--- config.mk ---
export PLATFORM = asap7
export DESIGN_NAME = instr_fetch_stage
export DESIGN_NICKNAME = d
export VERILOG_FILES = /design/src/rtl/instr_fetch_stage.sv
export SDC_FILE = /design/constraint.sdc
export NUM_CORES = 1
export LEC_CHECK = 0
export ABC_AREA = 1
export BUFFER_PORTS_ARGS = -buffer_cell BUFx4_ASAP7_75t_R
export CORE_MARGIN = 1.2
export CORE_UTILIZATION = 57
export CORNER = TC
export CTS_BUF_LIST = BUFx4_ASAP7_75t_R BUFx8_ASAP7_75t_R BUFx16f_ASAP7_75t_R
export DETAILED_ROUTE_END_ITERATION = 7
export PLACE_DENSITY = 0.93
export SYNTH_ARGS = -nofsm -noshare
export SYNTH_HDL_FRONTEND = slang
export SYNTH_SLANG_ARGS = --single-unit
--- constraint.sdc ---
# times in ps, capacitances in fF
create_clock -name clk_i -period 310 [get_ports clk_i]
set_input_delay 46.5 -clock clk_i [delete_from_list [all_inputs] [get_ports clk_i]]
set_output_delay 46.5 -clock clk_i [all_outputs]
set_load 0.5 [all_outputs]
--- src/rtl/instr_fetch_stage.sv ---
// Instruction fetch stage: owns the PC, issues same-cycle instruction memory reads,
// and buffers {pc, instr} in a small in-order queue toward decode. Optional macro: IFETCH_PERF_CNT_EN.
module instr_fetch_stage #(
   parameter logic [31:0] RESET_PC = 32'h0000_0000,
   parameter int          QDEPTH   = 2
) (
   input  logic        clk_i,
   input  logic        rst_ni,
   input  logic        fetch_en_i,
   output logic [31:0] imem_addr_o,
   output logic        imem_ren_o,
   input  logic [31:0] imem_data_i,
   input  logic        redirect_i,
   input  logic [31:0] redirect_pc_i,
   output logic        id_valid_o,
   input  logic        id_ready_i,
   output logic [31:0] id_instr_o,
`ifdef IFETCH_PERF_CNT_EN
   output logic [31:0] perf_fetched_o,
   output logic [31:0] perf_stall_o,
`endif
   output logic [31:0] id_pc_o
);

   localparam int PW = (QDEPTH > 1) ? $clog2(QDEPTH) : 1;
   localparam int CW = $clog2(QDEPTH + 1);
   localparam logic [CW-1:0] DEPTH_C = CW'(QDEPTH);

   typedef enum logic {BOOT, RUN} state_t;

   state_t          state_reg;
   logic [31:0]     pc_reg;
   logic [PW-1:0]   wr_ptr_reg;
   logic [PW-1:0]   rd_ptr_reg;
   logic [CW-1:0]   count_reg;
   logic [31:0]     q_pc_reg    [QDEPTH];
   logic [31:0]     q_instr_reg [QDEPTH];

   logic head_valid;
   logic pop;
   logic can_push;
   logic push;

   // Outputs are forced to their reset values while reset is held, so they are
   // defined even before the first reset edge has been seen.
   always_comb begin
      head_valid = rst_ni && (count_reg != '0);
      pop        = head_valid && id_ready_i;
      can_push   = (count_reg < DEPTH_C) || pop;
      push       = rst_ni && (state_reg == RUN) && fetch_en_i && can_push && !redirect_i;
   end

   assign imem_addr_o = rst_ni ? pc_reg : RESET_PC;
   assign imem_ren_o  = push;
   assign id_valid_o  = head_valid;
   assign id_instr_o  = head_valid ? q_instr_reg[rd_ptr_reg] : 32'h0;
   assign id_pc_o     = head_valid ? q_pc_reg[rd_ptr_reg]    : 32'h0;

   always_ff @(posedge clk_i) begin
      if (!rst_ni) begin
         state_reg  <= BOOT;
         pc_reg     <= RESET_PC;
         wr_ptr_reg <= '0;
         rd_ptr_reg <= '0;
         count_reg  <= '0;
      end else if (redirect_i) begin
         // Flush wins over any same-cycle pop; push is already blocked by redirect.
         state_reg  <= RUN;
         pc_reg     <= {redirect_pc_i[31:2], 2'b00};
         wr_ptr_reg <= '0;
         rd_ptr_reg <= '0;
         count_reg  <= '0;
      end else begin
         if (state_reg == BOOT && fetch_en_i) begin
            state_reg <= RUN;
         end
         if (push) begin
            pc_reg     <= pc_reg + 32'd4;
            wr_ptr_reg <= wr_ptr_reg + 1'b1;
         end
         if (pop) begin
            rd_ptr_reg <= rd_ptr_reg + 1'b1;
         end
         count_reg <= count_reg + CW'(push) - CW'(pop);
      end
   end

   // Queue storage needs no reset: entries are only visible below count_reg.
   generate
      for (genvar gi = 0; gi < QDEPTH; gi++) begin : g_entry
         always_ff @(posedge clk_i) begin
            if (push && (wr_ptr_reg == PW'(gi))) begin
               q_pc_reg[gi]    <= pc_reg;
               q_instr_reg[gi] <= imem_data_i;
            end
         end
      end
   endgenerate

`ifdef IFETCH_PERF_CNT_EN
   logic [31:0] perf_fetched_reg;
   logic [31:0] perf_stall_reg;

   always_ff @(posedge clk_i) begin
      if (!rst_ni) begin
         perf_fetched_reg <= 32'h0;
         perf_stall_reg   <= 32'h0;
      end else begin
         if (push) begin
            perf_fetched_reg <= perf_fetched_reg + 32'd1;
         end
         if ((state_reg == RUN) && fetch_en_i && !redirect_i && !can_push) begin
            perf_stall_reg <= perf_stall_reg + 32'd1;
         end
      end
   end

   assign perf_fetched_o = perf_fetched_reg;
   assign perf_stall_o   = perf_stall_reg;
`endif

endmodule

======== Word level (Yosys, flattened, before mapping) ========
Memories as Yosys holds them, arrays and structs flattened. A register that Yosys moved wholly into a read port is not among the register bits.
Index checks and enable logic that the tools add are counted.
storage, ports and cells
  output and inout bits ................... 98
  memories ................................ 2
  logic and storage cells ................. 55
  bits of input ports ..................... 69
  bits in writable memories ............... 128
  bits in registers ....................... 37
operators by class
  add/sub/neg operators ................... 5
  bitwise operators ....................... 3
  reductions and logical operators ........ 17
  mux-type cells .......................... 21
  magnitude comparators ................... 1
memories
  memory       depth  bits a word  read ports  clocked after Yosys merged registers in  wr ports  line  text
  q_instr_reg  2      32           1           1                                        1         37    logic [31:0] q_instr_reg [QDEPTH];
  q_pc_reg     2      32           1           1                                        1         36    logic [31:0] q_pc_reg [QDEPTH];
operators by type and width
  operator                                                          count
  32-bit 2-to-1 mux                                                 7
  32-bit OR reduction                                               2
  32-bit by 3-bit adder with 32-bit output (second input constant)  1
  1-bit 2-to-1 mux                                                  14
  1-bit logical AND                                                 9
  2-bit nonzero test                                                3
  1-bit NOT                                                         3
  1-bit adder (second input constant)                               2
  2-bit by 1-bit adder with 2-bit output                            1
  2-bit < comparator (second input constant)                        1
  2-bit OR reduction                                                1
  2-bit by 1-bit subtractor with 2-bit output                       1
  1-bit zero test                                                   1
  1-bit logical OR                                                  1

======== Longest topological paths before layout ========
Gate-level depths: netlist of run 1.
  word-level depth ........................ 11
  gate-level depth with buffers ........... 9
  depth with buffers taken out ............ 8

======== Worst setup path before layout of run 1 ========
No wires, ideal clock.
  kind .................................... reg-to-reg
  start ................................... reg pc_reg[3]
  end ..................................... reg pc_reg[23]
  library setup time ...................... 21.5 ps
  stages on the path, launching flop included .. 9
  buffers on the path ..................... 0
  period minus slack after synthesis ...... 275.7 ps
  arrival time ............................ 254.2 ps
  data required time ...................... 288.5 ps
  path slack .............................. 34.3 ps
  cells stage by stage .................... DFFHQNx1 -> NOR2x1 -> NAND2x2 -> NOR2x1 -> NAND2x1 -> INVx1 -> NAND2x1 -> NAND3x1 -> AOI21x1
on the way
  longest elaborated chain between the ends .. 3
RTL lines
  what                                      line  text
  from (decl)                               32    logic [31:0] pc_reg;
  from (signal assigned)                    69    pc_reg <= {redirect_pc_i[31:2], 2'b00};
  from (signal assigned)                    78    pc_reg <= pc_reg + 32'd4;
  32-bit by 3-bit adder with 32-bit output  78
  32-bit 2-to-1 mux                         77    if (push) begin
  32-bit 2-to-1 mux                         66    end else if (redirect_i) begin
Every way passes these cells. The select of a mux whose other input is x is not followed.
A chain may end at the register's enable or synchronous reset.

==> summary.txt, run 1 <==
Final layout
  • Largest register FFs: 64
  • Filler cell count: between 800 and 900
  • Antenna diode instance count: 0
  • Share of layout cells above drive strength 1: 37.1%
  • Final instance area: 162 µm²
  • Final Util: 77.5%
  • Nets: 1337
  • Area grow syn2layout: 31.9%
  • Cell Count, Final, Fillers Out: 1386

Setup path
  • Critical path's largest stage delay: about 84 ps
  • Delay-heaviest family, CP: flip-flops
  • R2R Setup Slk: -3 ps
  • Worst path required time: 264 ps
  • CP Capture Type: primary output
  • CP Data Arrival Time: 314 ps
  • Type of origin of the critical path: flop
  • Worst Reg2Reg Path Length in Cells: 9
  • WP buf/inv: 3
  • Worst-path fanout max: 12
  • CP Cell Sequence: INVx6, BUFx12f, NOR2x1, OA21x2, BUFx4
  • FF-to-FF End: q_instr_reg[0][19]
  • R2r startpoint: count_reg[0]
  • WS Path Type: flop to primary output
  • CP max stage cell: DFFHQNx3

STA
  • Min Hold Slack: 3.20 ps
  • Max-Slew Margin vs Limit: 54.2%
  • Final Hold Viols: 0
  • Worst-Margin Slew: 147 ps
  • Worst Skew: ~7.4 ps
  • Slew Limit Fails: 0
  • Setup violators final: 69
  • Achievable Freq: ~2.8 GHz
  • TNS Setup: -2810 ps
  • Fin worst setup slack: -50.1 ps
  • Min Clock Period, post-route: 360 ps
  • RSZ-0062 raised after global routing: true
  • Final worst-path cycle share: 116%

Routing
  • ANT nets after route: 0
  • Via/cell ratio: 6.96
  • DRC viols: 0
  • Wl on M2: 997 µm
  • WL final: 2.94 mm
  • Initial DRC Count: between 150 and 200
  • Routed length on M4: 355 µm
  • First-pass DRT Iterations: 4
  • Vias: 9643
  • DR WL M3: about 1.5 mm
  • DR top layer: M5
  • Wirelength per Cell: about 2.1 µm

Yosys
  • Cells after Synth: 980
  • Post-synth top cells: 325 x NOR2x1, 160 x DFFHQNx1, 128 x AO21x1, 65 x OA21x2, 59 x NAND2x1
  • FFs w/ async S/R, synth: 0%
  • Largest cells by area after synthesis: DFFHQNx1 38%, NOR2x1 23%, AO21x1 9.1%
  • Synth warnings: 1
  • Count leader, synth: NOR2x1
  • Avg Cell Area, Syn: 0.125 µm²
  • Synthesis-stage register bit count: 160
  • Yosys top cell by area: DFFHQNx1
  • Syn Std Cell Area: 123 µm²
  • Synth unique cells: 24
  • Yosys top cell area share: roughly two fifths
  • Post-synthesis sequential area ratio: 38.1%
  • Post-synth top flop: DFFHQNx1

Pwr
  • Clock share of power: 40.3%
  • Sw Share: 24.9%
  • Peak VDD IR: between 0.005 and 0.006 V
  • Total power: 1.84 mW
  • Combinational Power Share: 15.8%
  • Seq pwr share: 43.9%
  • Leakage power: between 150 and 200 nW
  • Pwr dens: 11400 nW/µm²
  • Internal power: 1.38 mW
  • Net Sw Power: 0.458 mW

Hold path
  • Worst Hold Class: primary input to flop
  • Hold path endpoint: pc_reg[15]
  • Hold-critical path depth: 5
  • Hold Path Origin: redirect_pc_i[15]

Placement
  • Worst slack at placement: 0.511 ps
  • DP HPWL: 1.78 mm
  • Post-Place Cell Area: around 140 µm²
  • Final GP Congestion: 0.561
  • PortBufs: 160
  • Number of placed instances with taps included: 1205

Clock tree
  • Root Driver: BUFx4
  • Worst-skew pair later-pin latency: 107 ps
  • CTS clk-pin slew, worst paths: 16 ps
  • TritonCTS clock tree: built
  • Sinks on the clock net: 160
  • TritonCTS Buffers: 17
  • Maximum clock insertion buffer count: 2
  • H-tree Lvls: 4

Floorplan
  • Full die area: 291 µm²
  • I/O Pins: between 150 and 200
  • Rows: 53
  • Die H: between 15 and 20 µm
  • Die X: 17.1 µm
  • Total core area: 209 µm²
  • Initial Utilization: 58.7%

Global routing
  • GRT Total Usage: 11.9%
  • Largest net degree at the start of global routing: 63
  • Gr ovfl total: 0
  • Number of global-route vias before repair: 8964
  • Wire length of the first global-routing pass: 4.46 mm

Status
  • Status: complete, but fails checks
  • Failing checks: setup timing

Flow run
  • Max cap viols: 0
-- cell usage in the layout (no fill, tap or decap), types with 15 or more instances in the layout --
cell type / instances
OA21x2: 65
AOI21x1: 38
AO21x1: 127
BUFx4: 155
NOR2x1: 316
NAND3x1: 15
DFFHQNx1: 159
NAND2x1: 59
BUFx2: 132
BUFx3: 20
BUFx16f: 20
INVx1: 38
AOI22x1: 29
-- worst register-to-register path: cells and delay by family (launching register included) --
| family | cells | stage delay (ps) |
|---|---|---|
| AOI/OAI and AO/OA | 3 | 87 |
| DFF | 1 | 58 |
| buffers and inverters | 3 | 83 |
| and+or+nand+nor | 3 | 72 |
-- what timing repair did --
action / in CTS / in global routing
hold endpoints to repair: 100 / 0
setup buffers: 6 / 4
hold buffers: 132 / 0
endpoints found under the setup margin: 64 / 63
pin swaps: 2 / 6
gates resized for setup: 32 / 40
cloned: 3 / 5
-- worst max-delay path by stage --
| stage | to | slack (ps) | cells after the start |
|---|---|---|---|
| floorplan | pc_reg[23] | 34 | 8 |
| global placement | q_pc_reg[0][5] | 4 | 9 |
| detailed placement | q_pc_reg[0][4] | 0.5 | 9 |
| CTS | id_instr_o[12] | -43 | 5 |
| global route | id_instr_o[19] | -58 | 5 |
| finish | id_instr_o[19] | -50 | 5 |
-- routing by layer --
| layer | vias to the layer above | GRT usage (%) |
|---|---|---|
| M1 | 3740 | - |
| M2 | 5072 | 26.1 |
| M3 | 715 | 25.4 |
| M4 | 116 | 3.30 |
| M5 | 0 | 2.69 |
| M6 | 0 | 0 |
| M7 | - | 0 |
-- final cells by class --
class | instances | area, µm² | share of cell area [%]
multi-input cells | 708 | 69.1 | 42.7
flip-flops and latches | 160 | 46.7 | 28.9
repair buffers | 336 | 33.2 | 20.6
clock buffers | 25 | 6.85 | 4.24
well taps | 106 | 3.09 | 1.91
inverters | 41 | 1.91 | 1.18
clock inverters | 6 | 0.656 | 0.406
tie cells | 4 | 0.175 | 0.108
-- power by group through the flow --
stage	Clock [mW]	Combinational [mW]	Sequential, mW
6_report	0.742	0.290	0.807
5_1_grt	0.762	0.304	0.812
4_1_cts	0.741	0.282	0.804
3_5_place_dp	0	0.251	0.821
3_3_place_gp	0	0.247	0.820
2_1_floorplan	0	0.203	0.815
-- cells by family after synthesis --
group | Yosys count | synth area share, %
flops | 160 | 38.1
compound gates | 273 | 23.1
simple gates | 427 | 31.7
xor+xnor | 8 | 1.05
buf+inv | 111 | 6.00
other cells | 1 | 0.0357
Power figures use the tool's default switching activity.
==> inputs of run 2 (changes only) <==
- CORE_UTILIZATION: 57 -> 60
- PLACE_DENSITY: 0.93 -> 0.95
- TNS_END_PERCENT: unset -> 10
- clock period: 310 -> 420 ps (I/O delays scaled with it)
==> run 2 against run 1 <==
Against the previous run: critical path depth decreased by 1; first-iteration DRC count rose by 13%; routed wire length down 9.7%; global-route usage fell by 0.28 points; highest routed layer unchanged; design area shrank 6.5%; hold slack got worse by 1.3 ps; clock power decreased by 27%; non-clock buffer count is 89 lower; sequential power decreased by 26%; the run still ends with setup timing unresolved; flip-flop and latch count unchanged; via count decreased by 7.2%; clock skew is 1.3 ps higher.
==> summary.txt, run 2 (synthesis results as in run 1) <==
Status
  • Status: complete, but fails checks
  • Failing checks: setup timing

Routing
  • Routed length on M4: between 300 and 400 µm
  • ANT nets after route: 0
  • Via/cell ratio: 6.90
  • Wirelength per Cell: 2.05 µm
  • First-pass DRT Iterations: 4
  • Wl on M2: 930 µm
  • Vias: between 8000 and 9000
  • Initial DRC Count: 198
  • WL final: 2.66 mm
  • DRC viols: 0
  • DR WL M3: 1.34 mm

Setup path
  • CP max stage cell: DFFHQNx1
  • Worst-path fanout max: between 60 and 70
  • CP Cell Sequence: AOI21x1, BUFx4f, OA21x2, BUFx4
  • Type of origin of the critical path: flop
  • Worst path required time: 357 ps
  • CP Data Arrival Time: between 300 and 400 ps
  • CP Capture Type: primary output
  • WS Path Type: flop to primary output
  • Critical path's largest stage delay: 63 ps

Floorplan
  • Initial Utilization: 61.5%
  • Die H: 16.7 µm
  • Total core area: 199 µm²
  • Rows: 52
  • Full die area: 279 µm²
  • I/O Pins: around 170
  • Die X: 16.7 µm

Clock tree
  • Sinks on the clock net: 160
  • CTS clk-pin slew, worst paths: 17 ps
  • Post-CTS Setup Bufs: 0
  • Root Driver: BUFx4
  • H-tree Lvls: 4
  • Worst-skew pair later-pin latency: 108 ps
  • TritonCTS Buffers: 17
  • TritonCTS clock tree: built
  • Maximum clock insertion buffer count: 2

Final layout
  • Antenna diode instance count: 0
  • Commonest cells after routing, fill and taps aside: 325 x NOR2x1, 161 x BUFx4, 159 x DFFHQNx1, 128 x AO21x1, 71 x BUFx2
  • Largest register FFs: 64
  • Share of layout cells above drive strength 1: 31.6%
  • Reg area: 46.7 µm²
  • Nets: 1248
  • Final instance area: 151 µm²
  • Final Util: 75.8%
  • Commonest non-fill, non-tap cell in the layout: NOR2x1
  • Filler cell count: 873
  • Area grow syn2layout: 23.4%
  • Area of the multi-input gates: 68.5 µm²

Pwr
  • Leakage power: 146 nW
  • Internal power: 0.989 mW
  • Combinational Power Share: roughly 15%
  • Net Sw Power: 0.347 mW
  • Peak VDD IR: around 0.0042 V
  • Clock share of power: 40.8%
  • Total power: 1.34 mW
  • Pwr dens: 8840 nW/µm²
  • Sw Share: roughly a quarter
  • Seq pwr share: 44.4%

Hold path
  • Worst Hold Class: primary input to flop

Placement
  • Post-Place Cell Area: 138 µm²
  • DP HPWL: approximately 1.7 mm
  • PortBufs: 160
  • Final GP Congestion: between 0.5 and 0.6

STA
  • Fin worst setup slack: -1.33 ps
  • Setup violators final: 4
  • Slew Limit Fails: 0
  • Final worst-path cycle share: 100%
  • Worst-Margin Slew: 221 ps
  • Final Hold Viols: 0
  • Max-Slew Margin vs Limit: 31.0%
  • Min Clock Period, post-route: 421 ps
  • TNS Setup: -3.56 ps
  • Achievable Freq: 2.37 GHz
  • Worst Skew: 8.77 ps

Global routing
  • Number of global-route vias before repair: 8577
  • Largest net degree at the start of global routing: 93
  • Wire length of the first global-routing pass: 4.25 mm
  • GRT Total Usage: 11.6%
  • Gr ovfl total: 0

Flow run
  • Max cap viols: 0
## run 2: worst paths after layout
| kind | startpoint | end | slack [ps] | cells past startpoint |
|---|---|---|---|---|
| worst max-delay path | count_reg[1] | id_pc_o[18] | -1 | 4 |
| worst min-delay path | redirect_pc_i[2] | pc_reg[2] | 2 | 4 |
| worst max register to register | count_reg[1] | q_pc_reg[0][18] | 76 | 7 |
| worst min register to register | pc_reg[3] | pc_reg[3] | 63 | 1 |
## run 2: timing repair
action,in CTS,in global routing
gates resized for setup,0,4
hold endpoints to repair,98,11
endpoints found under the setup margin,0,52
hold buffers,64,7
## run 2: layout make-up
cell class	instances	area share (%)
Multi-Input combinational cell	708	45.3
Sequential cell	160	30.9
Timing Repair Buffer	247	15.5
Clock buffer	21	4.12
Tap cell	104	2.01
Inverter	41	1.23
Clock inverter	11	0.868
Tie cell	4	0.116
## run 2: worst max-delay path: cells and delay by family (launching register included)
kind	cells	cell delay [ps]
buffers and inverters	2	72
AOI/OAI and AO/OA	2	68
DFF	1	63
## run 2: through the flow
step / setup WS (ps) / hold WS (ps) / std cells
6_report: -1.33 / 1.89 / 1296
3_5_place_dp: 63.0 / 63.5 / 1193
3_3_place_gp: 67.5 / 63.5 / 1193
5_1_grt: -14.2 / -0.427 / 1296
4_1_cts: 2.63 / 0.728 / 1289
2_1_floorplan: 131 / 60.4 / 983
## run 2: power by group through the flow
stage	Sequential (mW)	Combinational (mW)	Clock, mW
after floorplan	0.601	0.150	0
after global placement	0.606	0.180	0
after detailed placement	0.607	0.182	0
after CTS	0.594	0.195	0.546
after global routing	0.597	0.208	0.561
final	0.594	0.197	0.545
## run 2: layer usage
layer,vias to the layer above,part of all wire (%),global-route usage (%)
M1,3563,-,-
M2,4680,35,26.1
M3,600,50,24.1
M4,101,12,3.27
M5,0,2.9,2.87
M6,0,0,0
M7,-,0,0
